<file path="src/rtl/mem_pkg.sv">
// Shared definitions for the march BIST controller and the small RAM blocks it tests.
package mem_pkg;

   localparam int MEM_ADDR_W = 2;
   localparam int MEM_DATA_W = 4;

   typedef enum logic [2:0] {
      IDLE = 3'd0,
      W0   = 3'd1,
      R0   = 3'd2,
      W1   = 3'd3,
      R1   = 3'd4,
      FIN  = 3'd5
   } state_t;

endpackage

</file>
<file path="src/rtl/mem_march_bist_if.sv">
// RAM port bundle: the BIST drives address/data/write-enable, the RAM returns read data.
interface mem_march_bist_if #(
   parameter int ADDR_W = 2,
   parameter int DATA_W = 4
) ();

   logic [ADDR_W-1:0] mem_addr;
   logic [DATA_W-1:0] mem_din;
   logic              mem_we;
   logic [DATA_W-1:0] mem_dout;

   modport master (
      output mem_addr,
      output mem_din,
      output mem_we,
      input  mem_dout
   );

   modport slave (
      input  mem_addr,
      input  mem_din,
      input  mem_we,
      output mem_dout
   );

endinterface

</file>
<file path="src/rtl/mem_march_cmp.sv">
// Read-data compare stage: delays the issued address and expected value by one cycle to line
// up with the RAM's registered read data, then tracks the first error and a saturating count.
module mem_march_cmp
   import mem_pkg::*;
#(
   parameter int ADDR_W   = MEM_ADDR_W,
   parameter int DATA_W   = MEM_DATA_W,
   parameter int ERRCNT_W = 4
) (
   input  logic                clk,
   input  logic                rst,
   input  logic                clr,
   input  logic                rd_issue,
   input  logic [ADDR_W-1:0]   rd_addr,
   input  logic [DATA_W-1:0]   rd_exp,
   input  logic [DATA_W-1:0]   mem_dout,
   output logic [ADDR_W-1:0]   err_addr,
   output logic [DATA_W-1:0]   err_data,
   output logic [ERRCNT_W-1:0] err_count,
   output logic                clean_next
);

   localparam logic [ERRCNT_W-1:0] CNT_MAX = '1;

   logic              cmp_vld;
   logic [ADDR_W-1:0] cmp_addr;
   logic [DATA_W-1:0] cmp_exp;
   logic              mismatch;

   assign mismatch   = cmp_vld && (mem_dout != cmp_exp);
   // The counter saturates and never returns to zero mid-run, so zero means "no error yet".
   assign clean_next = (err_count == '0) && !mismatch;

   // Align the issued address and expected value with the read data that arrives a cycle later.
   always_ff @(posedge clk or posedge rst) begin
      if (rst) begin
         cmp_vld  <= 1'b0;
         cmp_addr <= '0;
         cmp_exp  <= '0;
      end else begin
         cmp_vld  <= rd_issue;
         cmp_addr <= rd_addr;
         cmp_exp  <= rd_exp;
      end
   end

   // First-error capture and saturating mismatch counter, cleared at the start of each run.
   always_ff @(posedge clk or posedge rst) begin
      if (rst) begin
         err_addr  <= '0;
         err_data  <= '0;
         err_count <= '0;
      end else if (clr) begin
         err_addr  <= '0;
         err_data  <= '0;
         err_count <= '0;
      end else if (mismatch) begin
         if (err_count == '0) begin
            err_addr <= cmp_addr;
            err_data <= mem_dout;
         end
         if (err_count != CNT_MAX) begin
            err_count <= err_count + 1'b1;
         end
      end
   end

endmodule

</file>
<file path="src/rtl/mem_march_bist.sv">
// March BIST controller: writes P ascending, reads P ascending, writes ~P ascending,
// reads ~P descending, then reports the result with a one-cycle done pulse.
//
// state | meaning
// IDLE  | RAM port released (we=0); waiting for start
// W0    | write P to 0..N-1
// R0    | read 0..N-1 expecting P, plus one tail cycle to finish the last compare
// W1    | write ~P to 0..N-1
// R1    | read N-1..0 expecting ~P, plus one tail cycle
// FIN   | done pulse, pass latched
module mem_march_bist
   import mem_pkg::*;
#(
   parameter int                ADDR_W   = MEM_ADDR_W,
   parameter int                DATA_W   = MEM_DATA_W,
   parameter logic [DATA_W-1:0] PATTERN  = 4'b1010,
   parameter int                ERRCNT_W = 4
) (
   input  logic                clk,
   input  logic                rst,
   input  logic                start,
   mem_march_bist_if.master    mem,
   output logic                busy,
   output logic                done,
   output logic                pass,
   output logic [ADDR_W-1:0]   err_addr,
   output logic [DATA_W-1:0]   err_data,
   output logic [ERRCNT_W-1:0] err_count
);

   localparam logic [ADDR_W-1:0] LAST = '1;

   state_t            state;
   logic              rd_tail;
   logic              rd_issue;
   logic              run_clr;
   logic              clean_next;
   logic [DATA_W-1:0] rd_exp;

   assign rd_issue = ((state == R0) || (state == R1)) && !rd_tail;
   assign rd_exp   = (state == R0) ? PATTERN : ~PATTERN;
   assign run_clr  = (state == IDLE) && start;

   // Sequencer and address generation; every RAM-side and status output is registered here.
   always_ff @(posedge clk or posedge rst) begin
      if (rst) begin
         state        <= IDLE;
         rd_tail      <= 1'b0;
         mem.mem_addr <= '0;
         mem.mem_din  <= '0;
         mem.mem_we   <= 1'b0;
         busy         <= 1'b0;
         done         <= 1'b0;
         pass         <= 1'b0;
      end else begin
         case (state)
            IDLE: begin
               mem.mem_we <= 1'b0;
               busy       <= 1'b0;
               done       <= 1'b0;
               if (start) begin
                  state        <= W0;
                  mem.mem_addr <= '0;
                  mem.mem_din  <= PATTERN;
                  mem.mem_we   <= 1'b1;
                  busy         <= 1'b1;
                  pass         <= 1'b0;
               end
            end
            W0: begin
               if (mem.mem_addr == LAST) begin
                  state        <= R0;
                  mem.mem_addr <= '0;
                  mem.mem_we   <= 1'b0;
               end else begin
                  mem.mem_addr <= mem.mem_addr + 1'b1;
               end
            end
            R0: begin
               if (!rd_tail) begin
                  if (mem.mem_addr == LAST) rd_tail <= 1'b1;
                  else mem.mem_addr <= mem.mem_addr + 1'b1;
               end else begin
                  rd_tail      <= 1'b0;
                  state        <= W1;
                  mem.mem_addr <= '0;
                  mem.mem_din  <= ~PATTERN;
                  mem.mem_we   <= 1'b1;
               end
            end
            W1: begin
               if (mem.mem_addr == LAST) begin
                  state        <= R1;
                  mem.mem_addr <= LAST;
                  mem.mem_we   <= 1'b0;
               end else begin
                  mem.mem_addr <= mem.mem_addr + 1'b1;
               end
            end
            R1: begin
               if (!rd_tail) begin
                  if (mem.mem_addr == '0) rd_tail <= 1'b1;
                  else mem.mem_addr <= mem.mem_addr - 1'b1;
               end else begin
                  // The last compare resolves in this cycle, so pass uses the look-ahead flag.
                  rd_tail <= 1'b0;
                  state   <= FIN;
                  busy    <= 1'b0;
                  done    <= 1'b1;
                  pass    <= clean_next;
               end
            end
            FIN: begin
               done  <= 1'b0;
               state <= IDLE;
            end
            default: begin
               state      <= IDLE;
               rd_tail    <= 1'b0;
               mem.mem_we <= 1'b0;
               busy       <= 1'b0;
               done       <= 1'b0;
            end
         endcase
      end
   end

   mem_march_cmp #(
      .ADDR_W  (ADDR_W),
      .DATA_W  (DATA_W),
      .ERRCNT_W(ERRCNT_W)
   ) u_cmp (
      .clk       (clk),
      .rst       (rst),
      .clr       (run_clr),
      .rd_issue  (rd_issue),
      .rd_addr   (mem.mem_addr),
      .rd_exp    (rd_exp),
      .mem_dout  (mem.mem_dout),
      .err_addr  (err_addr),
      .err_data  (err_data),
      .err_count (err_count),
      .clean_next(clean_next)
   );

endmodule

</file>
<file path="src/flat_wrapper.sv">
// flat-port wrapper written by rule: the top's interface ports become plain ports
module mem_march_bist_flat import mem_pkg::*;
#(
   parameter int                ADDR_W   = MEM_ADDR_W,
   parameter int                DATA_W   = MEM_DATA_W,
   parameter logic [DATA_W-1:0] PATTERN  = 4'b1010,
   parameter int                ERRCNT_W = 4
)
  (clk, rst, start, busy, done, pass, err_addr, err_data, err_count, mem_mem_addr, mem_mem_din, mem_mem_we, mem_mem_dout);
  mem_march_bist_if #(.ADDR_W(ADDR_W), .DATA_W(DATA_W)) mem_i ();
  input  logic clk;
  input  logic rst;
  input  logic start;
  output logic busy;
  output logic done;
  output logic pass;
  output logic [ADDR_W-1:0] err_addr;
  output logic [DATA_W-1:0] err_data;
  output logic [ERRCNT_W-1:0] err_count;
  output wire logic [$bits(mem_i.mem_addr)-1:0] mem_mem_addr;
  output wire logic [$bits(mem_i.mem_din)-1:0] mem_mem_din;
  output wire logic [$bits(mem_i.mem_we)-1:0] mem_mem_we;
  input wire logic [$bits(mem_i.mem_dout)-1:0] mem_mem_dout;
  assign mem_mem_addr = mem_i.mem_addr;
  assign mem_mem_din = mem_i.mem_din;
  assign mem_mem_we = mem_i.mem_we;
  assign mem_i.mem_dout = mem_mem_dout;
  mem_march_bist #(.ADDR_W(ADDR_W), .DATA_W(DATA_W), .PATTERN(PATTERN), .ERRCNT_W(ERRCNT_W)) u_core (.clk(clk), .rst(rst), .start(start), .mem(mem_i), .busy(busy), .done(done), .pass(pass), .err_addr(err_addr), .err_data(err_data), .err_count(err_count));
endmodule
</file>
<file path="config.mk">
export PLATFORM = asap7
export DESIGN_NAME = mem_march_bist_flat
export DESIGN_NICKNAME = d
export VERILOG_FILES = /design/src/rtl/mem_pkg.sv /design/src/rtl/mem_march_bist_if.sv /design/src/rtl/mem_march_cmp.sv /design/src/rtl/mem_march_bist.sv /design/src/flat_wrapper.sv
export SDC_FILE = /design/constraint.sdc
export NUM_CORES = 1
export LEC_CHECK = 0
export ABC_AREA = 1
export BUFFER_PORTS_ARGS = -buffer_cell BUFx2_ASAP7_75t_R
export CAP_MARGIN = 0
export CORE_ASPECT_RATIO = 2
export CORE_MARGIN = 1
export CORE_UTILIZATION = 50
export CORNER = BC
export CTS_CLUSTER_DIAMETER = 50
export DETAILED_ROUTE_END_ITERATION = 7
export PLACE_DENSITY = 0.78
export REMOVE_ABC_BUFFERS = 1
export SYNTH_ARGS = -nofsm -noshare
export SYNTH_HDL_FRONTEND = slang
export SYNTH_SLANG_ARGS = --single-unit
</file>
<file path="constraint.sdc">
# times in ps, capacitances in fF
create_clock -name clk -period 220 [get_ports clk]
set_input_delay 0 -clock clk [delete_from_list [all_inputs] [get_ports clk]]
set_output_delay 0 -clock clk [all_outputs]
set_load 1 [all_outputs]
</file>
Yosys cells after proc, flatten, opt, wreduce, memory -nomap -nowiden. Cells that the tools add are included.

$add $sub $neg: 3. Equal/unequal tests: 17. Muxes and demuxes: 42. Bitwise operators: 3. Reductions and logical operators: 30.

Operators with widths (count): 2-to-1 mux 4 bit (9); 2-to-1 mux 2 bit (10); 2-to-1 mux 3 bit (5); case mux 3 bit (5 select lines) (1); 2-to-1 mux 1 bit (10); != test 2 x 1 -> 1 bit (second input constant) (5); case mux 2 bit (5 select lines) (1); AND reduction 5 bit (2); nonzero test 2 bit (5); AND reduction 3 bit (3); case mux 4 bit (2 select lines) (1); AND reduction 2 bit (4); OR reduction 4 bit (2); equality test 3 x 2 -> 1 bit (second input constant) (2); equality test 3 bit (second input constant) (2); != test 2 bit (second input constant) (3); case mux 1 bit (3 select lines) (2); nonzero test 5 bit (1); adder 4 x 1 -> 4 bit (second input constant) (1); logical AND 1 bit (4); logical NOT 4 bit (1); != test 4 bit (1); != test 4 bit (second input constant) (1); case mux 1 bit (2 select lines) (2); other kinds (13) (17).

Flip-flop bits (word level): 31. Bits of input ports: 7. Output and inout bits: 20. Logic and storage cells: 109.

Logic depth before layout (Yosys ltp). Gate-level depths: netlist (run 1).

Word-level depth: 6. Gate-level depth with buffers: 9. Depth with buffers taken out: 8.

Cells and area by module. Synthesis (run 1) repeated with hierarchy kept, for this count alone.

Cells, all modules: 204. Area, all modules: 27.892 µm².

By module, submodules not included: mem_march_bist (instances 1, cells each 108, area each 14.055 µm², seq. area each 4.549 µm²); mem_march_cmp (instances 1, cells each 96, area each 13.836 µm², seq. area each 6.444 µm²).

Least setup slack after synthesis (run 1). No wires, ideal clock.

Kind: reg-to-reg. Start point: register u_core.state[0]. End point: register u_core.u_cmp.err_addr[0]. Library setup time: 15.0 ps. Data arrival time: 163.5 ps. Data required time: 205.0 ps. Slack: 41.5 ps. Stages on the path, launching flop included: 7. Path buffers: 1. Period minus slack after synthesis: 178.5 ps. Cell sequence: DFFASRHQNx1 -> AND2x4 -> AND3x4 -> BUFx12f -> AOI21x1 -> NAND2x1 -> NAND2x1.

Longest elaborated chain between the ends: 4. Elaborated cells on any way between the ends: 6. Classes of those cells: 1 x mux; 5 x reduce/logical.

Ends and longest elaborated chain: start: declaration (line mem_march_bist.sv:33) `state_t state;`; start signal: assignment (line mem_march_bist.sv:47) `state <= IDLE;`; start signal: assignment (line mem_march_bist.sv:62) `state <= W0;`; start signal: assignment (line mem_march_bist.sv:72) `state <= R0;`; logical NOT 3 bit * (line mem_march_bist.sv:42) `assign run_clr = (state == IDLE) && start;`; logical AND 1 bit * (line mem_march_bist.sv:42); nonzero test 2 bit (no source line); AND reduction 2 bit (no source line); end signal: assignment (line mem_march_cmp.sv:59) `err_addr <= cmp_addr;`; end: declaration (line mem_march_cmp.sv:17) `output logic [ADDR_W-1:0] err_addr,`.

Mark *: on every way between the ends. The rest lies on a longest branch, timed or not. A chain may end at the register's enable or synchronous reset.

Worst setup path after layout (run 1).
Start point: register u_core.state[2]. End point: register u_core.pass.

Longest elaborated chain between the ends: 3. Elaborated cells on any way between the ends: 7. Classes of those cells: 3 x eq/ne; 1 x mux; 3 x reduce/logical.

Ends and longest elaborated chain: equality test 3 bit / logical NOT 3 bit (equally long branches) (line mem_march_bist.sv:56) `case (state)`; != test 2 x 1 -> 1 bit (no source line) (tied with other cells); AND reduction 3 bit (no source line); end signal: assignment (line mem_march_bist.sv:110) `pass <= clean_next;`; end: declaration (line mem_march_bist.sv:25) `output logic pass,`.

Several ways; a longest one is shown, not always the timed one.

==> flow_summary.json, run 1 <==
{
  "status": "finished with violations",
  "violations": "negative hold slack",
  "io_pins": 27,
  "powerDensity_mw_per_mm2": 36600,
  "yosysUniqueCellTypes": 28,
  "path_cells": "INVx3, NAND2x1, INVx3, NAND2x2, NAND2x1, OR2x2, OAI21x1",
  "wl_per_cell_um": 1.33,
  "cts_tree": "built",
  "final_nets": 257,
  "grt-ovfl-total": 0,
  "grt_pass1_vias": 1638,
  "synthDominantCellAreaShare": 0.405,
  "ys_top_cells_by_area": "DFFASRHQNx1, NAND2x1, NOR2x1",
  "arrival_ps": 214,
  "synth_area_um2": 25.3,
  "ys_seq_area_frac": 0.405,
  "comb_power_share": 0.625,
  "area_delta_synth_final_pct": 20.2,
  "grt_max_degree": 28,
  "cts.sink_count": 27,
  "period_minus_slack_ps": 188,
  "path_clk_slew_ps": 34,
  "die_y_um": 12.1,
  "cts_setup_buffers": 0,
  "hold_violations": 4,
  "netSwitchingPower_mw": 0.532,
  "antenna_left": 0,
  "yosysTopAreaCell": "DFFASRHQNx1",
  "placed_area_um2": 29.9,
  "grt_usage": 0.0665,
  "syn_inst": 193,
  "synth_commonest_cells": "NAND2x1, INVx1, DFFASRHQNx1",
  "vias": 1647,
  "wl_m4_um": 18,
  "wirelength_m2_um": 119,
  "finalMaxSlewViolations": 0,
  "ys_ff_latch": 27,
  "worstSetupEndpointType": "flop",
  "period_share": 0.853,
  "gp_congestion": 0.531,
  "dp_worst_setup_slack_ps": 36.2,
  "slew_headroom": 0.468,
  "ys.flop_type": "DFFASRHQNx1",
  "cts_made_buffers": 3,
  "synthArstFlopShare": 1.00,
  "die_w_um": 7.03,
  "worst_slack_ps": 32.3,
  "die_area_um2": 84.8,
  "clkLatencyLatePin_ps": 38,
  "syn_area_per_cell_um2": 0.131,
  "crit_buf_inv": 2,
  "tightest_slew_ps": 170,
  "irDropWorstVdd_uv": 10400,
  "crit_type": "flop to flop",
  "clkPwrFrac": 0.070,
  "clk_path_buf_depth": 2,
  "critical_path.max_stage_delay_ps": 68,
  "rsz0062_at_grt": "no",
  "grt_pass1_wl_um": 733,
  "finalSetupViolCount": 0,
  "yosysMostFrequentCell": "NAND2x1",
  "postLayoutCoreUtil": 0.630,
  "hold_class": "input pin to flop",
  "cp_top_family": "simple AND/OR/NAND/NOR gates",
  "setup_tns_ps": 0,
  "cts_max_level": 1,
  "drt_pass1_iterations": 3,
  "rrSetupSlack_ps": 32,
  "cp_max_fo": 7,
  "required_ps": 246,
  "core_um2": 48.3,
  "numPortBuffers": 26,
  "layout-drive-gt1-share": 0.233,
  "route.detailed.drc": 0,
  "maxCapViolCount": 0,
  "cts-root-buf": "BUFx2",
  "hpwlAfterDp_um": 357,
  "power.internal_mw": 0.580,
  "start_util": 0.524,
  "cpMaxStageDelayCell": "DFFASRHQNx1",
  "seqPwrFrac": 0.305,
  "startpoint_type": "flop",
  "dp_cells": 314,
  "routed_wl_um": 427,
  "p_leak_nw": 14.3,
  "dr.first_iter.drc_count": 68,
  "vias_per_cell": 5.13,
  "design_area_um2": 30.4,
  "swShare": 0.478,
  "yosys_warnings": 1,
  "fin_skew_ps": 4.10,
  "stdcell_count": 321,
  "n_antenna_cell": 0,
  "fillCellCount": 277,
  "max_freq_mhz": 5330,
  "holdWs_ps": -1.35,
  "std_cell_rows": 36,
  "wl_m3_um": 271
}
==> layer usage <==
metal	GRT usage	share of wire	up-vias
M1	-	-	673
M2	0.112	0.28	908
M3	0.167	0.63	47
M4	0.0113	0.042	19
M5	0.0247	0.042	0
M6	0	0	0
M7	0	0	-
==> worst paths after layout <==
| check | startpoint | to | cells past startpoint |
|---|---|---|---|
| hold reg to reg | u_core.done$_DFFE_PP0P_ | u_core.done$_DFFE_PP0P_ | 1 |
| setup / recovery | u_core.state[2]$_DFFE_PP0P_ | u_core.pass$_DFFE_PP0P_ | 7 |
| min in group asynchronous | rst | u_core.mem.mem_we$_DFFE_PP0P_ | 2 |
| max in group asynchronous | rst | u_core.rd_tail$_DFFE_PP0N_ | 2 |
| setup reg to reg | u_core.state[2]$_DFFE_PP0P_ | u_core.pass$_DFFE_PP0P_ | 7 |
| hold / removal | mem_mem_dout[0] | u_core.u_cmp.err_data[0]$_DFFE_PP0P_ | 5 |
==> area by class of cell <==
type                       instances  area (um2)  area share
timing repair buffer              31        2.29      0.0753
sequential                        27        10.2       0.337
tap                               72        2.10      0.0690
multi-input combinational        123        12.6       0.414
clock buffer                       4       0.292     0.00959
tie                               27        1.18      0.0388
inverter                          37        1.74      0.0570
==> layout by cell type, fill, tap and decap left out, types with 2 or more instances in the layout <==
cell,Yosys,layout
NAND2x1,41,41
BUFx2,2,33
INVx1,31,31
DFFASRHQNx1,27,27
TIEHIx1,1,27
NOR2x1,20,20
OAI21x1,13,13
AOI21x1,12,12
AO21x1,8,8
AND2x2,6,6
NAND3x1,5,5
INVx2,4,4
AND3x1,3,3
INVx3,2,2
NAND2x2,2,2
AO22x1,2,2
OA21x2,2,2
BUFx3,0,2
==> registers in the layout (all words and copies together) (netlist names) <==
name / count
u_core.busy: 1
u_core.done: 1
u_core.mem.mem_addr: 2
u_core.mem.mem_din: 2
u_core.mem.mem_we: 1
u_core.pass: 1
u_core.rd_tail: 1
u_core.state: 3
u_core.u_cmp.cmp_addr: 2
u_core.u_cmp.cmp_exp: 2
u_core.u_cmp.cmp_vld: 1
u_core.u_cmp.err_addr: 2
u_core.u_cmp.err_count: 4
u_core.u_cmp.err_data: 4
==> worst reg2reg max path, delay by kind of cell (launching register included) <==
| family | cells | stage delay, ps |
|---|---|---|
| simple gates | 4 | 72 |
| flops | 1 | 68 |
| buf+inv | 2 | 33 |
| compound gates | 1 | 5 |
==> power groups by stage <==
| stage | Clock (mW) | Sequential (mW) | Combinational, mW |
|---|---|---|---|
| 6_report | 0.0781 | 0.339 | 0.695 |
| 5_1_grt | 0.0848 | 0.345 | 0.733 |
| 4_1_cts | 0.0789 | 0.340 | 0.700 |
| 3_5_place_dp | 0 | 0.345 | 0.696 |
| 3_3_place_gp | 0 | 0.345 | 0.694 |
| 2_1_floorplan | 0 | 0.352 | 0.558 |
==> cells by family (layout without fill, tap and decap cells) <==
group           count (synthesis)  count (layout)  synth area share
compound gates                 38              38             0.167
xor+xnor                        1               1           0.00634
fa+ha+maj                       1               1           0.00519
buf+inv                        42              72            0.0963
flops                          27              27             0.405
other cells                     1              27           0.00173
simple gates                   83              83             0.319
==> per-stage QoR <==
stage               hold WS, ps  total power [mW]
CTS                       0.363              1.12
finish                    -1.35              1.11
floorplan                  19.1             0.909
detailed placement         38.8              1.04
global route              0.820              1.16
global placement           39.1              1.04
==> what timing repair did <==
item	4_1_cts	5_1_grt
setup endpoints to repair	0	0
endpoints found under the hold margin	3	0
gates resized for setup	0	0
hold buffers	3	0
Power figures use the tool's default switching activity.
==> inputs of run 2 (changes only) <==
- CORE_UTILIZATION: 50 -> 58
- PLACE_DENSITY: 0.78 -> 0.88
==> run 2 against run 1 <==
Net effect:
- the run still ends with negative hold slack unresolved
- maximum frequency decreased by 1.1%
- critical path type unchanged
- hold slack got worse by 1.3 ps
- global-route usage increased by 0.67 points
- sequential power about the same
- first-iteration DRC count decreased by 71%
- largest power group unchanged
==> flow_summary.json, run 2 (same netlist as run 1, synthesis figures left out) <==
{
  "gp_congestion": 0.501,
  "register_area_um2": 10.2,
  "reg.largest.list": "u_core.u_cmp.err_count x4, u_core.u_cmp.err_data x4, u_core.state x3",
  "setup_tns_ps": 0,
  "cts_made_buffers": 3,
  "period_share": 0.863,
  "hold_violations": 9,
  "holdWs_ps": -2.67,
  "grt_max_degree": 28,
  "die_y_um": 11.3,
  "clk_path_buf_depth": 2,
  "std_cell_rows": 34,
  "routed_wl_um": 414,
  "comb_power_share": 0.608,
  "max_freq_mhz": 5270,
  "grt_pass1_vias": 1679,
  "crit_type": "flop to flop",
  "cts_tree": "built",
  "path_clk_slew_ps": 32,
  "irDropWorstVdd_uv": 9380,
  "cts_max_level": 1,
  "numPortBuffers": 26,
  "rr_startpoint": "u_core.state[2]$_DFFE_PP0P_",
  "grt_usage": 0.0731,
  "startpoint_type": "flop",
  "startpoint": "u_core.state[2]$_DFFE_PP0P_",
  "area_delta_synth_final_pct": 20.4,
  "clkPwrFrac": 0.093,
  "cts.sink_count": 27,
  "fin_skew_ps": 4.32,
  "antenna_left": 0,
  "rsz0062_at_grt": "no",
  "vias_per_cell": 5.25,
  "finalSetupViolCount": 0,
  "layout_common_cells": "NAND2x1, BUFx2, INVx1",
  "powerDensity_mw_per_mm2": 37400,
  "period_minus_slack_ps": 190,
  "wl_m4_um": 33,
  "wirelength_m2_um": 138,
  "seqPwrFrac": 0.300,
  "required_ps": 246,
  "status": "finished with violations",
  "hpwlAfterDp_um": 344,
  "grt-ovfl-total": 0,
  "maxCapViolCount": 0,
  "hold_class": "input pin to asynchronous set/reset pin",
  "fillCellCount": 235,
  "p_total_mw": 1.14,
  "io_pins": 27,
  "tightest_slew_ps": 163,
  "worst_slack_ps": 30.2,
  "route.detailed.drc": 0,
  "vias": 1664,
  "n_antenna_cell": 0,
  "die_w_um": 6.67,
  "layout-drive-gt1-share": 0.233,
  "arrival_ps": 216,
  "core_um2": 42.1,
  "drt_pass1_iterations": 3,
  "dr.first_iter.drc_count": 20,
  "worstSetupEndpointType": "flop",
  "final_nets": 257,
  "cts-root-buf": "BUFx2",
  "final_common_cell": "NAND2x1",
  "p_leak_nw": 14.5,
  "slew_headroom": 0.489,
  "die_area_um2": 75.6,
  "wl_m3_um": 233,
  "swShare": 0.468,
  "violations": "negative hold slack",
  "netSwitchingPower_mw": 0.533,
  "clkLatencyLatePin_ps": 38,
  "finalMaxSlewViolations": 0,
  "multiInputGateArea_um2": 12.6,
  "cp_max_fo": 7,
  "start_util": 0.600,
  "dp_worst_setup_slack_ps": 35.4,
  "grt_pass1_wl_um": 719,
  "wl_per_cell_um": 1.31,
  "power.internal_mw": 0.605
}
[run 2: cell types whose count changed in the layout (fill, tap and decap cells not counted)]
cell and delta:
BUFx12 +1, BUFx2 -1
[run 2: power groups by stage]
| stage | sequential (mW) | combinational (mW) | clock, mW |
|---|---|---|---|
| 2_1_floorplan | 0.352 | 0.558 | 0 |
| 3_3_place_gp | 0.345 | 0.683 | 0 |
| 3_5_place_dp | 0.347 | 0.691 | 0 |
| 4_1_cts | 0.342 | 0.695 | 0.106 |
| 5_1_grt | 0.347 | 0.726 | 0.110 |
| 6_report | 0.341 | 0.692 | 0.105 |
[run 2: area by class of cell]
type / count / share of cell area
Multi-Input combinational cell: 123 / 0.413
Sequential cell: 27 / 0.336
Timing Repair Buffer: 31 / 0.0752
Tap cell: 68 / 0.0651
Inverter: 37 / 0.0570
Tie cell: 27 / 0.0388
Clock buffer: 4 / 0.0148
[run 2: path summary, 6_finish.rpt]
check / to / slack, ps / depth (start not counted)
max in group asynchronous: u_core.mem.mem_we$_DFFE_PP0P_ / 194 / 2
max reg2reg: u_core.pass$_DFFE_PP0P_ / 30 / 7
min in group clk: u_core.u_cmp.err_data[0]$_DFFE_PP0P_ / 0.8 / 5
min: u_core.state[0]$_DFFE_PP0P_ / -3 / 2
max: u_core.pass$_DFFE_PP0P_ / 30 / 7
min reg2reg: u_core.done$_DFFE_PP0P_ / 39 / 1
[run 2: critical path, stage by stage, from the launching register on]
cell and delay (ps):
DFFASRHQNx1 68, INVx3 18, NAND2x1 20, INVx3 13, NAND2x2 18, NAND2x1 12
OR2x2 20, OAI21x1 5
[run 2: metrics by stage]
stage	hold WS, ps	instance area (um2)	util	cells
after CTS	0.0806	30.5	0.723	317
after global placement	36.6	29.8	0.707	310
final	-2.67	30.5	0.723	317
after detailed placement	37.3	29.8	0.707	310
after floorplan	19.1	25.7	-	214
after global routing	2.02	30.5	0.723	317
[run 2: what timing repair did]
action                    CTS  global route
hold endpoints to repair    4             0
resized for setup           0             0
hold buffers                3             0
setup buffers               0             0
[run 2: layer usage]
layer | vias up | share of wire | GRT usage
M7 | - | 0 | 0
M6 | 0 | 0 | 0
M5 | 0 | 0.022 | 0.0122
M4 | 10 | 0.080 | 0.0242
M3 | 65 | 0.56 | 0.169
M2 | 916 | 0.33 | 0.147
M1 | 673 | - | -
==> inputs of run 3 (changes only) <==
- ABC_AREA: 1 -> default
- CORE_UTILIZATION: 58 -> 57
- PLACE_DENSITY: 0.88 -> 0.87
==> run 3 against run 2 <==
Net effect:
- the run now ends clean
- synthesized cell count decreased by 16%
- combinational power decreased by 13%
- utilization grew 0.83 points
- critical endpoint is now u_core.mem.mem_addr[0]$_DFFE_PP0P_
- routed wire length up 4.1%
- die area down 7.6%
- count of clock-buffer cells in the layout unchanged
- critical path depth decreased by 2
- clock power decreased by 27%
- power is 7.5% lower
- sequential power is 8.8% higher
- design area fell by 9.3%
- flip-flop and latch count is the same
==> flow_summary.json, run 3 <==
{
  "vias_per_cell": 5.81,
  "synth_xor_xnor_area_share": 0.00716,
  "worst_slack_ps": 34.8,
  "die_area_um2": 69.9,
  "die_w_um": 6.43,
  "fin_skew_ps": 3.24,
  "design_area_um2": 27.6,
  "grt-ovfl-total": 0,
  "n_antenna_cell": 0,
  "period_share": 0.842,
  "yosys.area_share.simple": 0.212,
  "period_minus_slack_ps": 185,
  "maxCapViolCount": 0,
  "ys_ff_latch": 27,
  "gp_congestion": 0.496,
  "synth_commonest_cells": "INVx1, DFFASRHQNx1, AO21x1",
  "syn_area_per_cell_um2": 0.137,
  "setup_tns_ps": 0,
  "ys_seq_area_frac": 0.457,
  "core_um2": 37.8,
  "cts-root-buf": "BUFx2",
  "die_y_um": 10.9,
  "arrival_ps": 210,
  "startpoint_type": "flop",
  "yosys_warnings": 1,
  "dp_worst_setup_slack_ps": 40.7,
  "drt_pass1_iterations": 3,
  "required_ps": 245,
  "holdPathStages": 4,
  "grt_usage": 0.0763,
  "syn_inst": 163,
  "grt_max_degree": 28,
  "p_leak_nw": 12.9,
  "layout-drive-gt1-share": 0.347,
  "clk_path_buf_depth": 2,
  "numPortBuffers": 26,
  "finalMaxSlewViolations": 0,
  "path_clk_slew_ps": 31,
  "yosysUniqueCellTypes": 35,
  "synth_area_um2": 22.4,
  "antenna_left": 0,
  "cts_made_buffers": 3,
  "start_util": 0.593,
  "stdcell_count": 286,
  "worstSetupEndpointType": "flop",
  "route.detailed.drc": 0,
  "synth_comb_area_leader": "simple AND/OR/NAND/NOR gates",
  "reg.largest.list": "u_core.u_cmp.err_count x4, u_core.u_cmp.err_data x4, u_core.state x3",
  "area_delta_synth_final_pct": 23.4,
  "max_freq_mhz": 5400,
  "routed_wl_um": 431,
  "wl_per_cell_um": 1.51,
  "clkLatencyLatePin_ps": 37,
  "io_pins": 27,
  "final_common_cell": "BUFx2",
  "dr.first_iter.drc_count": 59,
  "grt_pass1_vias": 1628,
  "cp_max_fo": 8,
  "cts_tree": "built",
  "final_nets": 230,
  "cts.sink_count": 27,
  "synthAdderAreaFrac": 0.00586,
  "finalSetupViolCount": 0,
  "std_cell_rows": 32,
  "powerDensity_mw_per_mm2": 38100,
  "synth_compound_area_frac": 0.206,
  "r2r_cells": 5,
  "dp_cells": 272,
  "crit_type": "flop to flop",
  "hold_violations": 0,
  "hpwlAfterDp_um": 331,
  "placed_area_um2": 26.6,
  "vias": 1661,
  "ys_top_cells_by_area": "DFFASRHQNx1, AO21x1, INVx1",
  "synthArstFlopShare": 1.00,
  "cts_max_level": 1,
  "tightest_slew_ps": 164,
  "yosysTopAreaCell": "DFFASRHQNx1",
  "irDropWorstVdd_uv": 11800,
  "ys.flop_type": "DFFASRHQNx1",
  "grt_pass1_wl_um": 707,
  "status": "finished, final reports clean",
  "yosysMostFrequentCell": "INVx1",
  "slew_headroom": 0.488,
  "synthDominantCellAreaShare": 0.457,
  "layout_common_cells": "BUFx2, INVx1, DFFASRHQNx1, TIEHIx1, AO21x1",
  "hold_class": "input pin to flop",
  "rsz0062_at_grt": "no"
}
[run 3: repair_timing]
action | 4_1_cts | 5_1_grt
setup buffers | 0 | 0
resized for setup | 0 | 0
hold endpoints to repair | 7 | 2
hold buffers | 9 | 1
[run 3: per-stage QoR]
stage               power, mW   util  hold slack (ps)
floorplan               0.838      -             10.7
global placement        0.963  0.704             26.8
detailed placement      0.973  0.704             27.7
CTS                      1.05  0.729             1.22
global route             1.08  0.731             1.25
finish                   1.05  0.731             2.04
[run 3: worst paths after layout]
check                      slack, ps                               from                                  to
setup / recovery                  35        u_core.state[1]$_DFFE_PP0P_  u_core.mem.mem_addr[0]$_DFFE_PP0P_
hold reg to reg                   41  u_core.mem.mem_din[1]$_DFFE_PP0P_   u_core.mem.mem_din[1]$_DFFE_PP0P_
min in group asynchronous         11                                rst  u_core.u_cmp.cmp_addr[0]$_DFF_PP0_
hold / removal                     2                              start             u_core.busy$_DFFE_PP0P_
max in group asynchronous        182                                rst             u_core.busy$_DFFE_PP0P_
setup reg to reg                  35        u_core.state[1]$_DFFE_PP0P_  u_core.mem.mem_addr[0]$_DFFE_PP0P_
[run 3: logic make-up after synthesis]
logic type,after synthesis
compound gates,43
xor+xnor,1
fa+ha+maj,1
buf+inv,42
flops,27
other cells,1
simple gates,48
[run 3: critical path, stage by stage (launching register included)]
cell	delay [ps]
DFFASRHQNx1	70
AND2x2	32
AND2x2	21
AOI21x1	17
AO21x1	15
OA21x2	15
[run 3: layout make-up]
class | instances | area, um2
tie cells | 27 | 1.18
multi-input cells | 93 | 9.65
well taps | 64 | 1.87
fillers | 182 | 10.2
clock buffers | 4 | 0.292
flip-flops and latches | 27 | 10.2
inverters | 31 | 1.43
repair buffers | 40 | 2.97
[run 3: report_power, final]
part | internal [mW] | switching (mW)
combinational | 0.317 | 0.288
sequential | 0.290 | 0.0808
clock | 0.0245 | 0.0522
[run 3: metal layers]
metal	wire [um]	track usage	up-vias
M7	0	0	-
M6	0	0	0
M5	14	0.0254	0
M4	30	0.0180	23
M3	264	0.189	100
M2	122	0.130	894
M1	-	-	644
